File: config.mk
export PLATFORM = ihp-sg13g2
export DESIGN_NAME = tri_host_if
export DESIGN_NICKNAME = d
export VERILOG_FILES = /design/src/rtl/tri_host_if.sv
export SDC_FILE = /design/constraint.sdc
export NUM_CORES = 1
export LEC_CHECK = 0
export ABC_AREA = 1
export BUFFER_PORTS_ARGS = -buffer_cell sg13g2_buf_2
export CAP_MARGIN = 10
export CORE_UTILIZATION = 40
export DETAILED_ROUTE_END_ITERATION = 10
export PLACE_DENSITY = 0.63
export SLEW_MARGIN = 30
export SYNTH_ARGS = -nofsm -noshare
export SYNTH_HDL_FRONTEND = slang
export SYNTH_SLANG_ARGS = --single-unit
File: constraint.sdc
create_clock -name clk -period 2.1 [get_ports clk]
set_input_delay 0.21 -clock clk [delete_from_list [all_inputs] [get_ports clk]]
set_output_delay 0.21 -clock clk [all_outputs]
set_load 0.1 [all_outputs]
File: src/rtl/tri_host_if.sv
// Host-side driver for the triangle engine: queues descriptors, sends the three
// vertices, then collects the returned pixel stream into an 8x8 bitmap.
module tri_host_if #(
  parameter int unsigned DEPTH   = 4,
  parameter int unsigned TIMEOUT = 15
) (
  input  logic        clk,
  input  logic        rst,
  input  logic        cmd_valid,
  input  logic [17:0] cmd_data,
  output logic        cmd_ready,
  output logic        nt,
  output logic [2:0]  xi,
  output logic [2:0]  yi,
  input  logic        busy,
  input  logic        po,
  input  logic [2:0]  xo,
  input  logic [2:0]  yo,
  output logic [63:0] bitmap,
  output logic [6:0]  pix_cnt,
  output logic        tri_done,
  output logic        err,
  output logic [1:0]  err_code
);

  localparam int unsigned AW = $clog2(DEPTH);
  localparam int unsigned PW = AW + 1;
  localparam int unsigned CW = $clog2(TIMEOUT + 1);

  typedef enum logic [2:0] {
    S_IDLE, S_SEND1, S_SEND2, S_SEND3, S_WAIT_BUSY, S_COLLECT, S_DONE
  } state_t;

  state_t        r_state;
  logic [17:0]   r_mem [DEPTH];
  logic [PW-1:0] r_wptr, r_rptr;
  logic          r_cmd_ready;
  logic [11:0]   r_desc;
  logic          r_nt;
  logic [2:0]    r_xi, r_yi;
  logic [63:0]   r_bitmap;
  logic [6:0]    r_pix_cnt;
  logic          r_tri_done;
  logic          r_err;
  logic [1:0]    r_err_code;
  logic [CW-1:0] r_cnt;

  logic          w_empty, w_push, w_pop, w_full_nxt;
  logic [PW-1:0] w_wptr_nxt, w_rptr_nxt;
  logic [17:0]   w_head;
  logic [5:0]    w_pix_idx;
  logic          w_dup;
  logic [CW-1:0] w_cnt_inc;
  logic          w_timeout;
  logic          w_err_req;
  logic [1:0]    w_err_code;

  // FIFO bookkeeping; the extra pointer MSB separates full from empty
  always_comb begin
    w_empty    = (r_wptr == r_rptr);
    w_push     = cmd_valid && r_cmd_ready;
    w_pop      = (r_state == S_IDLE) && !w_empty && !busy;
    w_wptr_nxt = w_push ? r_wptr + PW'(1) : r_wptr;
    w_rptr_nxt = w_pop  ? r_rptr + PW'(1) : r_rptr;
    w_full_nxt = (w_wptr_nxt[AW] != w_rptr_nxt[AW]) &&
                 (w_wptr_nxt[AW-1:0] == w_rptr_nxt[AW-1:0]);
    w_head     = r_mem[r_rptr[AW-1:0]];
  end

  always_ff @(posedge clk) begin
    if (w_push) r_mem[r_wptr[AW-1:0]] <= cmd_data;
  end

  // Error sources; a timeout and a stray pixel can coincide, timeout reported then
  always_comb begin
    w_pix_idx  = {yo, xo};
    w_dup      = r_bitmap[w_pix_idx];
    w_cnt_inc  = r_cnt + CW'(1);
    w_timeout  = (r_state == S_WAIT_BUSY) && !busy && (w_cnt_inc == CW'(TIMEOUT));
    w_err_req  = 1'b0;
    w_err_code = 2'b00;
    if (po && (r_state != S_COLLECT)) begin
      w_err_req  = 1'b1;
      w_err_code = 2'b11;
    end else if (po && w_dup) begin
      w_err_req  = 1'b1;
      w_err_code = 2'b10;
    end
    if (w_timeout) begin
      w_err_req  = 1'b1;
      w_err_code = 2'b01;
    end
  end

  always_ff @(posedge clk or negedge rst) begin
    if (!rst) begin
      r_state     <= S_IDLE;
      r_wptr      <= '0;
      r_rptr      <= '0;
      r_cmd_ready <= 1'b1;
      r_desc      <= '0;
      r_nt        <= 1'b0;
      r_xi        <= '0;
      r_yi        <= '0;
      r_bitmap    <= '0;
      r_pix_cnt   <= '0;
      r_tri_done  <= 1'b0;
      r_err       <= 1'b0;
      r_err_code  <= '0;
      r_cnt       <= '0;
    end else begin
      r_wptr      <= w_wptr_nxt;
      r_rptr      <= w_rptr_nxt;
      r_cmd_ready <= !w_full_nxt;
      if (w_err_req && !r_err) begin
        r_err      <= 1'b1;
        r_err_code <= w_err_code;
      end
      case (r_state)
        S_IDLE: begin
          if (w_pop) begin
            r_desc    <= w_head[11:0];
            r_nt      <= 1'b1;
            r_xi      <= w_head[17:15];
            r_yi      <= w_head[14:12];
            r_bitmap  <= '0;
            r_pix_cnt <= '0;
            r_cnt     <= '0;
            r_state   <= S_SEND1;
          end
        end
        S_SEND1: begin
          r_nt    <= 1'b0;
          r_xi    <= r_desc[11:9];
          r_yi    <= r_desc[8:6];
          r_state <= S_SEND2;
        end
        S_SEND2: begin
          r_xi    <= r_desc[5:3];
          r_yi    <= r_desc[2:0];
          r_state <= S_SEND3;
        end
        S_SEND3: begin
          r_xi    <= '0;
          r_yi    <= '0;
          r_state <= S_WAIT_BUSY;
        end
        S_WAIT_BUSY: begin
          if (busy) begin
            r_state <= S_COLLECT;
          end else begin
            r_cnt <= w_cnt_inc;
            if (w_timeout) begin
              r_tri_done <= 1'b1;
              r_state    <= S_DONE;
            end
          end
        end
        S_COLLECT: begin
          // a pixel in the same cycle busy drops still belongs to this triangle
          if (po && !w_dup) begin
            r_bitmap[w_pix_idx] <= 1'b1;
            r_pix_cnt <= (r_pix_cnt == 7'd64) ? r_pix_cnt : r_pix_cnt + 7'd1;
          end
          if (!busy) begin
            r_tri_done <= 1'b1;
            r_state    <= S_DONE;
          end
        end
        S_DONE: begin
          r_tri_done <= 1'b0;
          r_state    <= S_IDLE;
        end
        default: r_state <= S_IDLE;
      endcase
    end
  end

  assign cmd_ready = r_cmd_ready;
  assign nt        = r_nt;
  assign xi        = r_xi;
  assign yi        = r_yi;
  assign bitmap    = r_bitmap;
  assign pix_cnt   = r_pix_cnt;
  assign tri_done  = r_tri_done;
  assign err       = r_err;
  assign err_code  = r_err_code;

endmodule

File: ihp-sg13g2_excerpts/config.mk
# Some lines of ihp-sg13g2/config.mk
# A value set with ?= is a default, which the design's own settings replace.
export DONT_USE_CELLS += \
sg13g2_lgcp_1 \
sg13g2_sighold \
sg13g2_slgcp_1 \
sg13g2_dfrbp_2
export MIN_ROUTING_LAYER    ?= Metal2
export MAX_ROUTING_LAYER    ?= Metal5
File: ihp-sg13g2_excerpts/tech.lef
# Some lines of ihp-sg13g2/lef/sg13g2_tech.lef
LAYER Metal1
  TYPE ROUTING ;
  DIRECTION HORIZONTAL ;
  PITCH 0.42 ;
  WIDTH 0.16 ;
END Metal1
LAYER Metal2
  TYPE ROUTING ;
  DIRECTION VERTICAL ;
  PITCH 0.48 ;
  WIDTH 0.20 ;
END Metal2
LAYER Metal3
  TYPE ROUTING ;
  DIRECTION HORIZONTAL ;
  PITCH 0.42 ;
  WIDTH 0.20 ;
END Metal3
LAYER Metal4
  TYPE ROUTING ;
  DIRECTION VERTICAL ;
  PITCH 0.48 ;
  WIDTH 0.20 ;
END Metal4
LAYER Metal5
  TYPE ROUTING ;
  DIRECTION HORIZONTAL ;
  PITCH 0.42 ;
  WIDTH 0.20 ;
END Metal5
# Some lines of ihp-sg13g2/lef/sg13g2_stdcell.lef
SITE CoreSite
  CLASS CORE ;
  SIZE 0.48 BY 3.78 ;
END CoreSite
File: ihp-sg13g2_excerpts/setRC.tcl
# Some lines of ihp-sg13g2/setRC.tcl
# Resistance in kohm and capacitance in pF, per um of wire. Final timing uses extracted values instead.
set_layer_rc -layer Metal2 -resistance 2.53519E-03 -capacitance 1.69121E-04
set_layer_rc -layer Metal3 -resistance 1.54329E-03 -capacitance 1.82832E-04
set_layer_rc -layer Metal4 -resistance 6.31424E-04 -capacitance 1.66454E-04
set_layer_rc -layer Metal5 -resistance 6.84051E-04 -capacitance 8.57431E-05
set_wire_rc -signal -resistance 2.07259E-03 -capacitance 1.73072E-04
set_wire_rc -clock -resistance 2.48603E-03 -capacitance 1.44812E-04
File: ihp-sg13g2_excerpts/cells.lib
/* Excerpt of the cell library that the flow read, with its values unchanged. Cells: for some kinds
   of gate, the type with the most instances after synthesis of the first run. Some cells of the
   worst setup path after layout of the first run are included. Delay tables are given for some arcs
   of that path. Where several tables fit an arc's edges, the slowest sets its delay; tables that
   set no delay on this path are left out. The other tables are samples, cut to their first index
   points. Everything else is left out. */
/* ihp-sg13g2/lib/sg13g2_stdcell_typ_1p20V_25C.lib */
library (sg13g2_stdcell_typ_1p20V_25C) {
  delay_model : table_lookup;
  capacitive_load_unit (1,pf);
  leakage_power_unit : "1pW";
  time_unit : "1ns";
  voltage_unit : "1V";
  nom_temperature : 25;
  nom_voltage : 1.2;
  operating_conditions (sg13g2_stdcell_typ_1p20V_25C) {
    process : 1;
    temperature : 25;
    voltage : 1.2;
  }
  lu_table_template (TIMING_DELAY_7x7ds1) {
    variable_1 : input_net_transition;
    variable_2 : total_output_net_capacitance;
  }
  power_lut_template (passive_POWER_7x1ds1) {
    variable_1 : input_transition_time;
  }
  cell (sg13g2_dfrbpq_1) {
    area : 48.9888;
    cell_leakage_power : 510.516;
    pin (Q) {
      direction : "output";
      function : "IQ";
      timing () {
        related_pin : "CLK";
        timing_sense : non_unate;
        timing_type : rising_edge;
        cell_fall (TIMING_DELAY_7x7ds1) {
          index_1 ("0.0186, 0.0966, 0.174, 0.3294, 0.6408, 1.263, 2.5074");
          index_2 ("0.001, 0.0234, 0.039, 0.0648, 0.108, 0.18, 0.3");
          values ( \
            "0.154285, 0.209118, 0.243731, 0.300859, 0.396453, 0.555453, 0.820278", \
            "0.191894, 0.246853, 0.281603, 0.338701, 0.434144, 0.593605, 0.857955", \
            "0.217177, 0.272107, 0.306819, 0.363899, 0.459339, 0.618299, 0.883161", \
            "0.253708, 0.308658, 0.343414, 0.400468, 0.495945, 0.654813, 0.919667", \
            "0.304544, 0.359502, 0.394272, 0.451322, 0.546755, 0.705678, 0.97054", \
            "0.373717, 0.428682, 0.463415, 0.520528, 0.615938, 0.774976, 1.03977", \
            "0.460282, 0.51517, 0.549932, 0.607023, 0.702482, 0.861511, 1.12629" \
          );
        }
      }
    }
    pin (CLK) {
      direction : "input";
      capacitance : 0.00276968;
      internal_power () {
        rise_power (passive_POWER_7x1ds1) {
          index_1 ("0.0186, 0.0966");
          values ( \
            "0.0110468, 0.0106605" \
          );
        }
      }
    }
    pin (D) {
      direction : "input";
      capacitance : 0.00141962;
    }
    pin (RESET_B) {
      direction : "input";
      capacitance : 0.00508666;
    }
    ff (IQ,IQN) {
      clear : "RESET_B'";
      clocked_on : "CLK";
      next_state : "D";
    }
  }
  cell (sg13g2_inv_1) {
    area : 5.4432;
    cell_leakage_power : 63.0032;
    pin (Y) {
      direction : "output";
      function : "!(A)";
    }
    pin (A) {
      direction : "input";
      capacitance : 0.00286745;
    }
  }
  cell (sg13g2_nand2_1) {
    area : 7.2576;
    cell_leakage_power : 81.2456;
    pin (Y) {
      direction : "output";
      function : "!(A*B)";
    }
    pin (A) {
      direction : "input";
      capacitance : 0.00288593;
    }
    pin (B) {
      direction : "input";
      capacitance : 0.00297812;
    }
  }
  cell (sg13g2_nor2_1) {
    area : 7.2576;
    pin (Y) {
      direction : "output";
      function : "!(A+B)";
      timing () {
        related_pin : "B";
        timing_sense : negative_unate;
        timing_type : combinational;
        cell_rise (TIMING_DELAY_7x7ds1) {
          index_1 ("0.0186, 0.0966, 0.174, 0.3294, 0.6408, 1.263, 2.5074");
          index_2 ("0.001, 0.0234, 0.039, 0.0648, 0.108, 0.18, 0.3");
          values ( \
            "0.0354437, 0.167884, 0.257977, 0.406183, 0.654438, 1.06774, 1.75696", \
            "0.0583183, 0.203188, 0.293381, 0.442158, 0.690831, 1.10461, 1.79402", \
            "0.0706742, 0.236449, 0.327929, 0.476635, 0.725244, 1.14, 1.82824", \
            "0.0875366, 0.294866, 0.395804, 0.54924, 0.798443, 1.21217, 1.90141", \
            "0.110238, 0.382659, 0.507416, 0.682432, 0.944948, 1.36212, 2.05097", \
            "0.139966, 0.503209, 0.664244, 0.885028, 1.19355, 1.64636, 2.34522", \
            "0.178398, 0.659607, 0.878351, 1.16965, 1.5666, 2.11326, 2.89652" \
          );
        }
      }
    }
    pin (A) {
      direction : "input";
      capacitance : 0.00304068;
    }
    pin (B) {
      direction : "input";
      capacitance : 0.00291906;
    }
  }
  cell (sg13g2_o21ai_1) {
    area : 9.072;
    cell_leakage_power : 126.64;
    pin (Y) {
      direction : "output";
      function : "!((A1+A2)*B1)";
      timing () {
        related_pin : "B1";
        timing_sense : negative_unate;
        timing_type : combinational;
        when : "(!A1 * A2)";
        cell_rise (TIMING_DELAY_7x7ds1) {
          index_1 ("0.0186, 0.0966, 0.174, 0.3294, 0.6408, 1.263, 2.5074");
          index_2 ("0.001, 0.0234, 0.039, 0.0648, 0.108, 0.18, 0.3");
          values ( \
            "0.0262113, 0.103863, 0.156151, 0.242507, 0.386914, 0.627693, 1.0289", \
            "0.049992, 0.147256, 0.200681, 0.287231, 0.43188, 0.672791, 1.0747", \
            "0.0625123, 0.18345, 0.241251, 0.329751, 0.474512, 0.715363, 1.11694", \
            "0.0802571, 0.241576, 0.311932, 0.411152, 0.56194, 0.803997, 1.20556", \
            "0.103777, 0.328262, 0.421662, 0.547293, 0.722422, 0.979961, 1.38616", \
            "0.13537, 0.446501, 0.576663, 0.744918, 0.972709, 1.28196, 1.72688", \
            "0.176977, 0.604649, 0.788552, 1.02673, 1.33513, 1.7471, 2.29607" \
          );
        }
      }
    }
    pin (A1) {
      direction : "input";
      capacitance : 0.00337155;
    }
    pin (A2) {
      direction : "input";
      capacitance : 0.0033406;
    }
    pin (B1) {
      direction : "input";
      capacitance : 0.00320963;
    }
  }
}
# After elaboration in Yosys (flattened, before gate mapping)

Memories as Yosys holds them, arrays and structs flattened.
Cells that the tools add are included.

Input bits: 29
Memories kept: 1
Register bits: 108
Bits in latches: 0
Memory bits (read-only): 0
RAM bits: 72
Logic and storage cells: 110
Output and inout bits: 83

Bitwise gates (word level): 1
Multipliers: 0
Mux-type cells: 39
$add $sub $neg: 4
Equality and inequality tests: 19
Shift operators: 0
Div/mod/pow operators: 0
Magnitude comparators: 2
Reduce and logical (&&, ||, !) cells: 30

Memory list:

| name  | words | bits a word | rd ports | clocked after memory_dff | write ports | RTL line | text |
|---|---|---|---|---|---|---|---|
| r_mem | 4     | 18          | 1        | 0                        | 1           | 35       | `logic [17:0] r_mem [DEPTH];` |

Operator list:

| kind                  | count |
|---|---|
| $mux W64              | 2 |
| $pmux W64 S2          | 1 |
| $or A64 B64 Y64       | 1 |
| $mux W3               | 8 |
| $pmux W3 S4           | 2 |
| $mux W7               | 3 |
| $pmux W3 S6           | 1 |
| $pmux W7 S2           | 1 |
| $ne A2 B2 Y1 const B  | 6 |
| $logic_and A1 B1 Y1   | 11 |
| $mux W1               | 11 |
| $eq A3 B3 Y1 const B  | 3 |
| $reduce_and A3 Y1     | 3 |
| $mux W4               | 2 |
| $pmux W4 S2           | 1 |
| $reduce_and A4 Y1     | 2 |
| $add A7 B1 Y7 const B | 1 |
| $eq A7 B7 Y1 const B  | 1 |
| $lt A6 B7 Y1 const B  | 1 |
| $add A3 B1 Y3 const B | 2 |
| $bmux W1 S6           | 1 |
| $demux W1 S6          | 1 |
| $eq A3 B2 Y1 const B  | 2 |
| $ge A6 B1 Y1 const B  | 1 |
| 16 further kinds      | 27 |

# Logic depth before layout (Yosys ltp)

Gate-level depths: netlist of the first run.

Depth after elaboration: 8
Depth in mapped cells: 18
Gate-level depth less buffers: 16

# Worst setup path before layout of the first run

No wires, ideal clock.

Path kind: flip-flop to flip-flop
Start: register r_pix_cnt[0] (netlist: pix_cnt[0])
End: register r_pix_cnt[6] (netlist: pix_cnt[6])
Clock period less this slack: 1463 ps
Required time: 1981 ps
Path slack: 637 ps
Arrival: 1344 ps
Stages on the path, launching flop included: 14
Library setup time: 119 ps
Cells stage by stage: dfrbpq_1 -> nand2_1 -> inv_1 -> nand2_1 -> inv_1 -> nand2_1 -> inv_1 -> nand2_1 -> inv_1 -> nand2_1 -> xnor2_1 -> nor2_1 -> nand3_1 -> nand2_1

Word-level cells in the longest chain between the ends: 4
Elaborated cells on any way between the ends: 7

Ends and longest elaborated chain:

| element                  | RTL line | text |
|---|---|---|
| start: declaration       | 42       | `logic [6:0] r_pix_cnt;` |
| start signal: assignment | 163      | `r_pix_cnt <= (r_pix_cnt == 7'd64) ? r_pix_cnt : r_pix_cnt + 7'd1;` |
| $add A7 B1 Y7            | 163      |  |
| $mux W7                  | 163      |  |
| $mux W7                  | 161      | `if (po && !w_dup) begin` |
| $pmux W7 S2              | 119      | `case (r_state)` |

Parallel ways exist; a longest one is shown, timed or not. The select of a mux whose other input is x is not followed.
A chain may end at the register's enable or synchronous reset.

# Final worst setup path of the first run

Start: register r_state[1]
End: register r_bitmap[24] (netlist: bitmap[24])

Word-level cells in the longest chain between the ends: 5
Elaborated cells on any way between the ends: 9

Ends and longest elaborated chain:

| element                            | RTL line | text |
|---|---|---|
| start: declaration                 | 34       | `state_t r_state;` |
| start signal: assignment           | 97       | `r_state <= S_IDLE;` |
| start signal: assignment           | 129      | `r_state <= S_SEND1;` |
| start signal: assignment           | 136      | `r_state <= S_SEND2;` |
| $logic_not A3 Y1                   | 62, 119  |  |
| $logic_and A1 B1 Y1 (2 in series)  | 62       | `w_pop = (r_state == S_IDLE) && !w_empty && !busy;` |
| $ne A2 B2 Y1 (no source line)      | n/a      |  |
| $reduce_and A3 Y1 (no source line) | n/a      |  |
| end signal: assignment             | 105      | `r_bitmap <= '0;` |
| end signal: assignment             | 126      | `r_bitmap <= '0;` |
| end signal: indexed assignment     | 162      | `r_bitmap[w_pix_idx] <= 1'b1;` |
| end: declaration                   | 41       | `logic [63:0] r_bitmap;` |

Parallel ways exist; a longest one is shown, timed or not.

# Cells and area after synthesis of the first run, for the excerpt's cell types

Cells by type:

| cell             | count | area (sq um) |
|---|---|---|
| nand2_1          | 303   | 2199.1 |
| dfrbpq_1         | 180   | 8818.0 |
| o21ai_1          | 164   | 1487.8 |
| inv_1            | 109   | 593.3 |
| nor2_1           | 35    | 254.0 |
| other types (25) | 354   | 3892.9 |
| total            | 1145  | 17245.1 |

# Cell delays on the worst setup path of the routed design of the first run

Loads are pin plus wire capacitance. Wire resistance can move a delay away from a plain table lookup.

Path kind: flip-flop to flip-flop
Clock arrival at the launching flip-flop: 0.3681 ns

Arcs:

| cell     | timing arc | edge in and out | wire delay to the input (ns) | slew at the input (ns) | fanout | load (pF) | arc delay (ns) |
|---|---|---|---|---|---|---|---|
| dfrbpq_1 | CLK -> Q   | rise -> fall    | 0.0000                       | 0.0267                 | 6      | 0.0319    | 0.2316 |
| inv_2    | A -> Y     | fall -> rise    | 0.0003                       | 0.1033                 | 4      | 0.0159    | 0.0652 |
| nand2_1  | A -> Y     | rise -> fall    | 0.0001                       | 0.0524                 | 3      | 0.0148    | 0.1030 |
| nor2_2   | B -> Y     | fall -> rise    | 0.0000                       | 0.1043                 | 5      | 0.0360    | 0.1738 |
| nand3_1  | C -> Y     | rise -> fall    | 0.0009                       | 0.1665                 | 1      | 0.0114    | 0.1676 |
| nor2_1   | B -> Y     | fall -> rise    | 0.0002                       | 0.1224                 | 2      | 0.0071    | 0.1036 |
| nand3_1  | A -> Y     | rise -> fall    | 0.0000                       | 0.0898                 | 1      | 0.0067    | 0.1045 |
| nand2_2  | A -> Y     | fall -> rise    | 0.0001                       | 0.0863                 | 7      | 0.0336    | 0.0981 |
| buf_1    | A -> X     | rise -> rise    | 0.0002                       | 0.1453                 | 8      | 0.0358    | 0.1971 |
| buf_1    | A -> X     | rise -> rise    | 0.0002                       | 0.1519                 | 6      | 0.0358    | 0.1986 |
| nand2_1  | A -> Y     | rise -> fall    | 0.0007                       | 0.1516                 | 1      | 0.0060    | 0.0910 |
| o21ai_1  | B1 -> Y    | fall -> rise    | 0.0001                       | 0.0666                 | 1      | 0.0064    | 0.0626 |

Arrival: 1.9679 ns
Required time: 2.3269 ns
Path slack: 0.3590 ns

==> results of run 1 <==
-- routing by layer --
| metal | up-vias | track usage |
|---|---|---|
| Metal5 | - | 0 |
| Metal4 | 4 | 0.000741 |
| Metal3 | 169 | 0.132 |
| Metal2 | 3745 | 0.206 |
| Metal1 | 4406 | - |
-- per-stage QoR --
| step | area, sq um | std cells |
|---|---|---|
| floorplan | 17800 | 1216 |
| global placement | 18700 | 1384 |
| detailed placement | 18700 | 1384 |
| CTS | 20300 | 1445 |
| global route | 20300 | 1445 |
| finish | 20300 | 1445 |
-- final cells by class --
| cell class | count | area (sq um) |
|---|---|---|
| inverter | 117 | 677 |
| tie | 72 | 523 |
| fill | 2560 | 22000 |
| clock buffer | 49 | 1500 |
| sequential | 180 | 8820 |
| timing repair buffer | 237 | 1950 |
| multi-input combinational | 778 | 6760 |
| clock inverter | 12 | 65.3 |
-- path summary, 6_finish.rpt --
| check | cells past startpoint | end | slack [ps] | from |
|---|---|---|---|---|
| max in group asynchronous | 4 | bitmap[25]$_DFFE_PN0P_ | 1410 | rst |
| min reg2reg | 2 | r_mem[1][1]$_DFFE_PP_ | 280 | r_mem[1][1]$_DFFE_PP_ |
| min in group asynchronous | 2 | bitmap[58]$_DFFE_PN0P_ | 220 | rst |
| min | 3 | r_state[0]$_DFFE_PN0P_ | 50 | busy |
| max reg2reg | 11 | bitmap[24]$_DFFE_PN0P_ | 360 | r_state[1]$_DFFE_PN0P_ |
| max | 11 | bitmap[24]$_DFFE_PN0P_ | 360 | r_state[1]$_DFFE_PN0P_ |
-- sequential cells by signal, indices dropped and copies added (netlist names), 3 cells and up --
| name | cells |
|---|---|
| r_desc | 12 |
| r_rptr | 3 |
| r_state | 3 |
| r_mem | 72 |
| bitmap | 64 |
| xi | 3 |
| r_cnt | 4 |
| yi | 3 |
| pix_cnt | 7 |
| r_wptr | 3 |
-- Yosys cell counts --
library cell	count
nand3_1	51
a21oi_1	87
inv_8	1
buf_1	37
nor4_1	1
buf_8	8
nor2_2	6
xnor2_1	7
nand3b_1	1
nor3_2	13
nor3_1	12
o21ai_1	164
nor2_1	35
a221oi_1	6
dfrbpq_1	180
a22oi_1	21
nand2_2	11
tiehi	1
inv_4	4
nand2_1	303
a21o_1	13
nand2b_1	38
inv_1	109
buf_2	6
nand4_1	1
buf_4	11
nor2b_1	4
xor2_1	4
buf_16	7
inv_2	3
-- logic make-up (layout without fill, tap and decap cells) --
logic type	Yosys count	in the layout	synth area share
and+or+nand+nor	476	476	0.223
AOI/OAI and AO/OA	291	291	0.160
buffers and inverters	186	415	0.0966
DFF	180	180	0.511
xor gates and xnor gates	11	11	0.00926
other	1	72	0.000421
-- power breakdown --
group / switching (uW) / total (uW) / internal, uW
clock: 1100 / 3380 / 2280
combinational: 1900 / 2810 / 917
sequential: 354 / 6310 / 5960
total: 3350 / 12500 / 9150
-- critical path, stage by stage (launching register included) --
cell	delay [ps]
dfrbpq_1	230
inv_2	70
nand2_1	100
nor2_2	170
nand3_1	170
nor2_1	100
nand3_1	100
nand2_2	100
buf_1	200
buf_1	200
nand2_1	90
o21ai_1	60
==> impl_metrics.csv, run 1 <==
group,metric,value,unit
floorplanning,die_h,243,microns
grt,grt_pass1_vias,8460,
finish,mostFrequentLayoutCells,"303 x nand2_1, 180 x dfrbpq_1, 164 x o21ai_1",
placed_design,post-place-ws,154,ps
worst_setup_path,crit_fanout,8,
timing,slew_violations,0,
power,power.leakage,1.47,uW
power,powerDensity,616,nW/um^2
clocking,numCtsBuffers,49,
clocking,cts_resized,0,
timing,min_period,1740,ps
placed_design,io_buffers,111,
clocking,clk_latency,370,ps
placed_design,gp_congestion,0.477,
worst_setup_path,crit_required,2330,ps
synthesis,synth_area,17200,sq um
clocking,tritoncts,"done",
run_status,status,"finished, violations left",
timing,fin_worst_skew,5.00,ps
finish,layout_commonest_cell,"nand2_1",
clocking,cts_setup_buffers,0,
worst_setup_path,critPathLaunchType,"flop",
synthesis,ys_ff_latch,180,
timing,relSlewSlack,0.802,
synthesis,yosysSeqAreaShare,0.511,
finish,nets,1464,
clocking,ctsHoldBuffers,0,
floorplanning,ios,112,
worst_setup_path,crit_path_end_kind,"flop",
clocking,clockBufferDepth,3,
power,ir_drop,0.0132,V
timing,fmax,574,MHz
detailed_routing,dr_wl_metal3,16.0,mm
timing,finalSetupViolCount,0,
floorplanning,start_util,0.407,
grt,grt_pass1_wl,57.0,mm
detailed_routing,wl,36.7,mm
finish,fin_util,0.480,
detailed_routing,highest_layer,"Metal5",
clocking,path_clk_slew,30,ps
synthesis,syn_inst,1145,
detailed_routing,dr.pass1.iters,5,
finish,n_antenna_cell,0,
floorplanning,coreArea,42300,sq um
min_path,hold_class,"in -> reg",
finish,drive_above_1_share,0.144,
placed_design,hpwl,28.1,mm
detailed_routing,wl_metal4,1.16,mm
grt,grt_use_total,0.0828,
detailed_routing,wl_per_cell,25.4,microns
timing,post-route-period-util,0.829,
floorplanning,die_width,243,microns
timing,fin_ws,359,ps
synthesis,synthTopCellsByArea,"dfrbpq_1 51%, nand2_1 13%, o21ai_1 8.6%, a21oi_1 4.6%, inv_1 3.4%",
clocking,cts_sinks,180,
detailed_routing,antenna_left,0,
grt,grt_start_max_net_pins,17,
power,p_total,12500,uW
timing,grt_setup_unrepaired,"false",
floorplanning,taps,0,
detailed_routing,wl_metal2,19.5,mm
synthesis,syn_avg_cell_area,15.1,sq um
detailed_routing,drt_iter0_drc,439,
floorplanning,row_count,54,
timing,final-hold-violation-count,0,
worst_setup_path,path_class,"reg -> reg",
detailed_routing,vias,8324,
timing,tns,0,ps
synthesis,yosysWarnings,1,
floorplanning,dieArea,58900,sq um
synthesis,post-synth-top-area-cell,"dfrbpq_1",
synthesis,netlist.area_leader.share,0.511,
timing,drv_fanout,1,
flow_run,drv_cap,0,
timing,tightestPinTransition,496,ps
timing,hold_ws,52.6,ps
run_status,violations,"max-fanout violations",
grt,overflow,0,
synthesis,yosys.cell_types.count,30,
detailed_routing,via_per_inst,5.76,
detailed_routing,drc,0,
finish,area_growth,17.7,%
grt,antenna_found_initial,0,
worst_setup_path,worstPathArrival,1970,ps
clocking,cts_root_buffer,"buf_8",
clocking,htree_levels,5,
Power figures use the tool's default switching activity.
==> run 2: changes to the inputs <==
Settings changed: PLACE_DENSITY 0.63 to 0.65.
Clock period 2.1 ns to 1.4 ns, I/O delays scaled along.
==> impl_metrics.csv, run 2 (synthesis results as in run 1) <==
group,metric,value,unit
run_status,status,"finished, violations left",
run_status,violations,"max-fanout violations",
floorplanning,die_width,243,microns
clocking,numCtsBuffers,49,
finish,area_growth,27.8,%
clocking,htree_levels,5,
finish,drive_above_1_share,0.220,
detailed_routing,via_per_inst,5.58,
worst_setup_path,critPathLaunchType,"flop",
detailed_routing,dr.pass1.iters,4,
clocking,clk_latency,380,ps
timing,drv_fanout,1,
timing,relSlewSlack,0.888,
clocking,path_clk_slew,30,ps
floorplanning,coreArea,42300,sq um
timing,fin_worst_skew,7.88,ps
floorplanning,row_count,54,
worst_setup_path,worstPathArrival,1640,ps
worst_setup_path,path_class,"reg -> reg",
timing,fmax,720,MHz
timing,min_period,1390,ps
clocking,cts_sinks,180,
finish,regArea,8880,sq um
timing,finalSetupViolCount,0,
timing,grt_setup_unrepaired,"true",
floorplanning,dieArea,58900,sq um
clocking,cts_root_buffer,"buf_8",
placed_design,hpwl,29.2,mm
power,powerDensity,898,nW/um^2
placed_design,placed_cells,1471,
finish,layout_commonest_cell,"nand2_1",
timing,final-hold-violation-count,0,
timing,slew_violations,0,
detailed_routing,wl_metal4,873,microns
worst_setup_path,crit_path_end_kind,"flop",
grt,grt_pass1_wl,58.9,mm
grt,antenna_found_initial,0,
detailed_routing,antenna_left,0,
clocking,clockBufferDepth,3,
detailed_routing,drt_iter0_drc,525,
finish,nets,1577,
placed_design,gp_congestion,0.469,
timing,post-route-period-util,0.992,
finish,stdcell_count,1559,
grt,overflow,0,
power,ir_drop,0.0197,V
floorplanning,die_h,243,microns
detailed_routing,dr_wl_metal3,16.6,mm
grt,grt_pass1_vias,8738,
worst_setup_path,crit_required,1650,ps
power,power.leakage,1.40,uW
detailed_routing,wl_per_cell,24.5,microns
floorplanning,ios,112,
finish,mostFrequentLayoutCells,"281 x nand2_1, 164 x o21ai_1, 160 x buf_1",
min_path,hold_class,"in -> reg",
finish,largest_register_ffs,72,
flow_run,drv_cap,0,
finish,n_antenna_cell,0,
floorplanning,taps,0,
floorplanning,start_util,0.407,
timing,hold_ws,22.3,ps
grt,grt_use_total,0.0850,
finish,multi_input_area,6890,sq um
timing,tightestPinTransition,282,ps
detailed_routing,wl_metal2,20.7,mm
placed_design,io_buffers,111,
timing,fin_ws,11.1,ps
detailed_routing,wl,38.2,mm
clocking,tritoncts,"done",
grt,grt_start_max_net_pins,17,
finish,fillCellCount,2454,
detailed_routing,vias,8695,
placed_design,post-place-ws,-318,ps
detailed_routing,drc,0,
worst_setup_path,crit_fanout,7,
-- run 2: changes by cell type in the layout (fill, tap and decap cells not counted), moves of 20 or more --
cell / previous run / this run
buf_1: 116 / 160
buf_2: 120 / 140
buf_8: 34 / 62
dfrbpq_1: 180 / 146
dfrbpq_2: 0 / 34
nand2_1: 303 / 281
nand2_2: 11 / 33
-- run 2: layout make-up --
type,count,area share
multi-input cells,778,0.313
clock buffers,50,0.0686
flip-flops and latches,180,0.403
inverters,117,0.0311
tie cells,72,0.0237
clock inverters,12,0.00296
repair buffers,350,0.158
-- run 2: per-layer routing --
layer	vias to the layer above	share of wire	track usage
Metal5	-	0	0
Metal4	0	0.023	0.000518
Metal3	164	0.44	0.135
Metal2	3893	0.54	0.212
Metal1	4638	-	-
-- run 2: timing repair --
item | 4_1_cts | 5_1_grt
pin swaps | 3 | 29
endpoints found under the setup margin | 34 | 86
setup buffers | 3 | 12
resized for setup | 7 | 69
endpoints found under the hold margin | 25 | 0
hold buffers | 11 | 0
-- run 2: worst max-delay path: stages (launching register included) --
cell and delay (ps):
dfrbpq_2 180, nand2_1 50, nand2_1 90, nor2_2 80
nand2_2 60, nand2_2 30, nand3_1 110, nor2_2 100
nand3_1 100, nand2_2 80, buf_8 100, buf_16 70
nand2_2 110, nand2_2 50, nand2_2 50
-- run 2: path summary, 6_finish.rpt --
path / start / end / slack, ps / cells past startpoint
min in group asynchronous: rst / bitmap[38]$_DFFE_PN0P_ / 60 / 1
hold / removal: cmd_data[5] / r_mem[2][5]$_DFFE_PP_ / 20 / 3
max in group asynchronous: rst / r_rptr[1]$_DFF_PN0_ / 860 / 3
setup reg to reg: bitmap[38]$_DFFE_PN0P_ / pix_cnt[4]$_DFFE_PN0P_ / 10 / 14
setup / recovery: bitmap[38]$_DFFE_PN0P_ / pix_cnt[4]$_DFFE_PN0P_ / 10 / 14
hold reg to reg: r_mem[0][14]$_DFFE_PP_ / r_mem[0][14]$_DFFE_PP_ / 290 / 2
-- run 2: power breakdown --
group	switching, uW	internal, uW	total, uW
clock	1690	3420	5120
sequential	515	8940	9460
combinational	3000	2200	5210
-- run 2: per-stage QoR --
stage | util | setup TNS [ps] | area [sq um] | power [uW]
after global routing | 0.521 | -1020 | 22000 | 20600
after CTS | 0.510 | -127 | 21600 | 19500
after detailed placement | 0.468 | -19140 | 19800 | 14300
final | 0.521 | 0 | 22000 | 19800
after global placement | 0.468 | -17820 | 19800 | 14200
after floorplan | - | 0 | 17800 | 12900
==> run 3: changes to the inputs <==
Settings changed: ABC_AREA 1 to not set, CTS_BUF_LIST set to sg13g2_buf_16, PLACE_DENSITY 0.65 to 0.66.
==> impl_metrics.csv, run 3 <==
group,metric,value,unit
synthesis,syn_inst,717,
clocking,path_clk_slew,20,ps
flow_run,drv_cap,0,
detailed_routing,wl,32.9,mm
worst_setup_path,crit_path_end_kind,"flop",
worst_setup_path,path_class,"reg -> reg",
placed_design,post-place-ws,-400,ps
clocking,tritoncts,"done",
power,p_total,21800,uW
finish,drive_above_1_share,0.246,
grt,grt_use_total,0.0815,
worst_setup_path,r2r_cells,8,
detailed_routing,vias,6597,
run_status,violations,"max-fanout violations, negative setup slack",
synthesis,synth-main-ff-cell,"dfrbpq_1",
grt,grt_start_max_net_pins,17,
finish,regArea,8930,sq um
synthesis,synthTopCellsByArea,"dfrbpq_1 57%, mux2_1 12%, mux4_1 6.9%, o21ai_1 5.2%, nand2_1 4.0%",
clocking,numCtsBuffers,49,
finish,largest_register_ffs,72,
worst_setup_path,crit_end,"bitmap[22]$_DFFE_PN0P_",
synthesis,yosysWarnings,1,
placed_design,placed_cells,1031,
grt,grt_pass1_wl,50.6,mm
synthesis,netlist.area_leader.share,0.571,
timing,hold_ws,60.2,ps
detailed_routing,wl_metal2,17.5,mm
finish,mostFrequentLayoutCells,"154 x buf_1, 130 x buf_2, 119 x dfrbpq_1",
detailed_routing,drc,0,
placed_design,gp_congestion,0.497,
placed_design,io_buffers,111,
timing,fin_ws,-204,ps
worst_setup_path,cpMaxStageDelayCell,"mux4_1",
timing,final-hold-violation-count,0,
clocking,clockBufferDepth,3,
worst_setup_path,max_stage_delay,210,ps
timing,finalSetupViolCount,71,
floorplanning,die_h,231,microns
synthesis,ys_ff_latch,180,
detailed_routing,via_per_inst,5.99,
detailed_routing,highest_layer,"Metal5",
detailed_routing,dr_wl_metal3,14.6,mm
worst_setup_path,crit_fanout,8,
floorplanning,die_width,231,microns
timing,drv_fanout,1,
grt,antenna_found_initial,0,
synthesis,syn_avg_cell_area,21.5,sq um
worst_setup_path,reg2reg_setup_slack,-200,ps
finish,n_antenna_cell,0,
finish,fillCellCount,1962,
synthesis,synth_area,15400,sq um
synthesis,yosys.cell_types.count,34,
grt,grt_pass1_vias,6945,
worst_setup_path,cp-startpoint,"bitmap[39]$_DFFE_PN0P_",
detailed_routing,drt_iter0_drc,342,
clocking,clk_latency,290,ps
floorplanning,taps,0,
finish,area_growth,32.8,%
timing,post-route-period-util,1.15,
floorplanning,coreArea,37800,sq um
worst_setup_path,rr_startpoint,"bitmap[39]$_DFFE_PN0P_",
clocking,cts_sinks,180,
timing,tightestPinTransition,417,ps
placed_design,hpwl,24.6,mm
detailed_routing,antenna_left,0,
timing,slew_violations,0,
timing,min_period,1600,ps
worst_setup_path,critPathLaunchType,"flop",
timing,relSlewSlack,0.834,
finish,multi_input_area,5960,sq um
detailed_routing,dr.pass1.iters,4,
worst_setup_path,worstPathArrival,1750,ps
floorplanning,ios,112,
finish,stdcell_count,1101,
synthesis,synth_commonest_cells,"180 x dfrbpq_1, 98 x mux2_1, 89 x o21ai_1",
power,powerDensity,1060,nW/um^2
timing,fin_worst_skew,7.44,ps
floorplanning,row_count,51,
grt,overflow,0,
clocking,htree_levels,5,
power,ir_drop,0.0301,V
synthesis,yosysSeqAreaShare,0.571,
timing,grt_setup_unrepaired,"true",
finish,layout_commonest_cell,"buf_1",
min_path,hold_class,"in -> reg",
clocking,cts_root_buffer,"buf_16",
worst_setup_path,path_cells,"mux4_1 > mux2_1 > a22oi_1 > nand4_1 > nor4_2 > buf_2 > nand2_2 > o21ai_1",
timing,fmax,623,MHz
finish,nets,1118,
detailed_routing,wl_per_cell,29.9,microns
power,power.leakage,1.25,uW
synthesis,post-synth-top-area-cell,"dfrbpq_1",
synthesis,yosysMostFrequentCell,"dfrbpq_1",
run_status,status,"finished, violations left",
floorplanning,start_util,0.409,
floorplanning,dieArea,53600,sq um
worst_setup_path,crit_required,1540,ps
detailed_routing,wl_metal4,792,microns
worst_setup_path,worst_r2r_endpoint,"bitmap[22]$_DFFE_PN0P_",
clocking,ctsHoldBuffers,0,
-- run 3: changes by cell type after synthesis, sizes merged, moves of 7 or more --
cell	previous run	this run
nor3	25	18
mux2	0	98
buf	69	52
a21oi	87	9
nand2b	38	9
a21o	13	5
o21ai	164	89
nor2	41	21
inv	117	27
mux4	0	28
nand3	51	12
nand2	314	91
-- run 3: through the flow --
step	TNS [ps]	area, sq um	utilization
3_3_place_gp	-24460	18100	0.479
3_5_place_dp	-26850	18100	0.479
6_report	-10690	20500	0.543
2_1_floorplan	-11210	16100	-
5_1_grt	-16730	20500	0.543
4_1_cts	-6840	20400	0.541
-- run 3: logic make-up after synthesis --
group	after synthesis	share of synthesized area
other	1	0.000470
flip-flops	180	0.571
multiplexers	126	0.184
AND/OR/NAND/NOR	188	0.104
XOR/XNOR	15	0.0141
AO/OA/AOI/OAI	128	0.0814
buffers and inverters	79	0.0449
-- run 3: report_power, final --
group          total (uW)  internal [uW]  switching [uW]
sequential           9860           9220             639
clock                7040           5100            1950
combinational        4920           2360            2560
-- run 3: layer usage --
metal | track usage | up-vias
Metal5 | 0 | -
Metal4 | 0.000162 | 2
Metal3 | 0.128 | 123
Metal2 | 0.206 | 3058
Metal1 | - | 3414
-- run 3: worst max-delay path, delay by kind of cell, from the launching register on --
kind | cells | cell delay (ps)
AO/OA/AOI/OAI | 2 | 250
buffers and inverters | 1 | 170
flip-flops | 1 | 180
multiplexers | 2 | 360
AND/OR/NAND/NOR | 3 | 510
-- run 3: worst min-delay path by stage --
stage	end	depth (start not counted)	start
after CTS	r_mem[3][14]$_DFFE_PP_	2	cmd_data[14]
after floorplan	bitmap[28]$_DFFE_PN0P_	0	rst
after detailed placement	bitmap[2]$_DFFE_PN0P_	2	bitmap[2]$_DFFE_PN0P_
after global placement	bitmap[2]$_DFFE_PN0P_	2	bitmap[2]$_DFFE_PN0P_
final	err_code[1]$_DFFE_PN0P_	3	po
after global routing	err$_DFFE_PN0P_	3	po
-- run 3: final cells by class --
type,instances,share of cell area
Clock buffer,49,0.108
Sequential cell,180,0.435
Clock inverter,14,0.00372
Timing Repair Buffer,302,0.129
Multi-Input combinational cell,457,0.291
Tie cell,72,0.0255
Inverter,27,0.00726
-- run 3: what timing repair did --
item / CTS / global route
setup buffers: 1 / 7
resized for setup: 4 / 9
hold endpoints to repair: 0 / 0
endpoints found under the setup margin: 71 / 91
pin swaps: 3 / 12
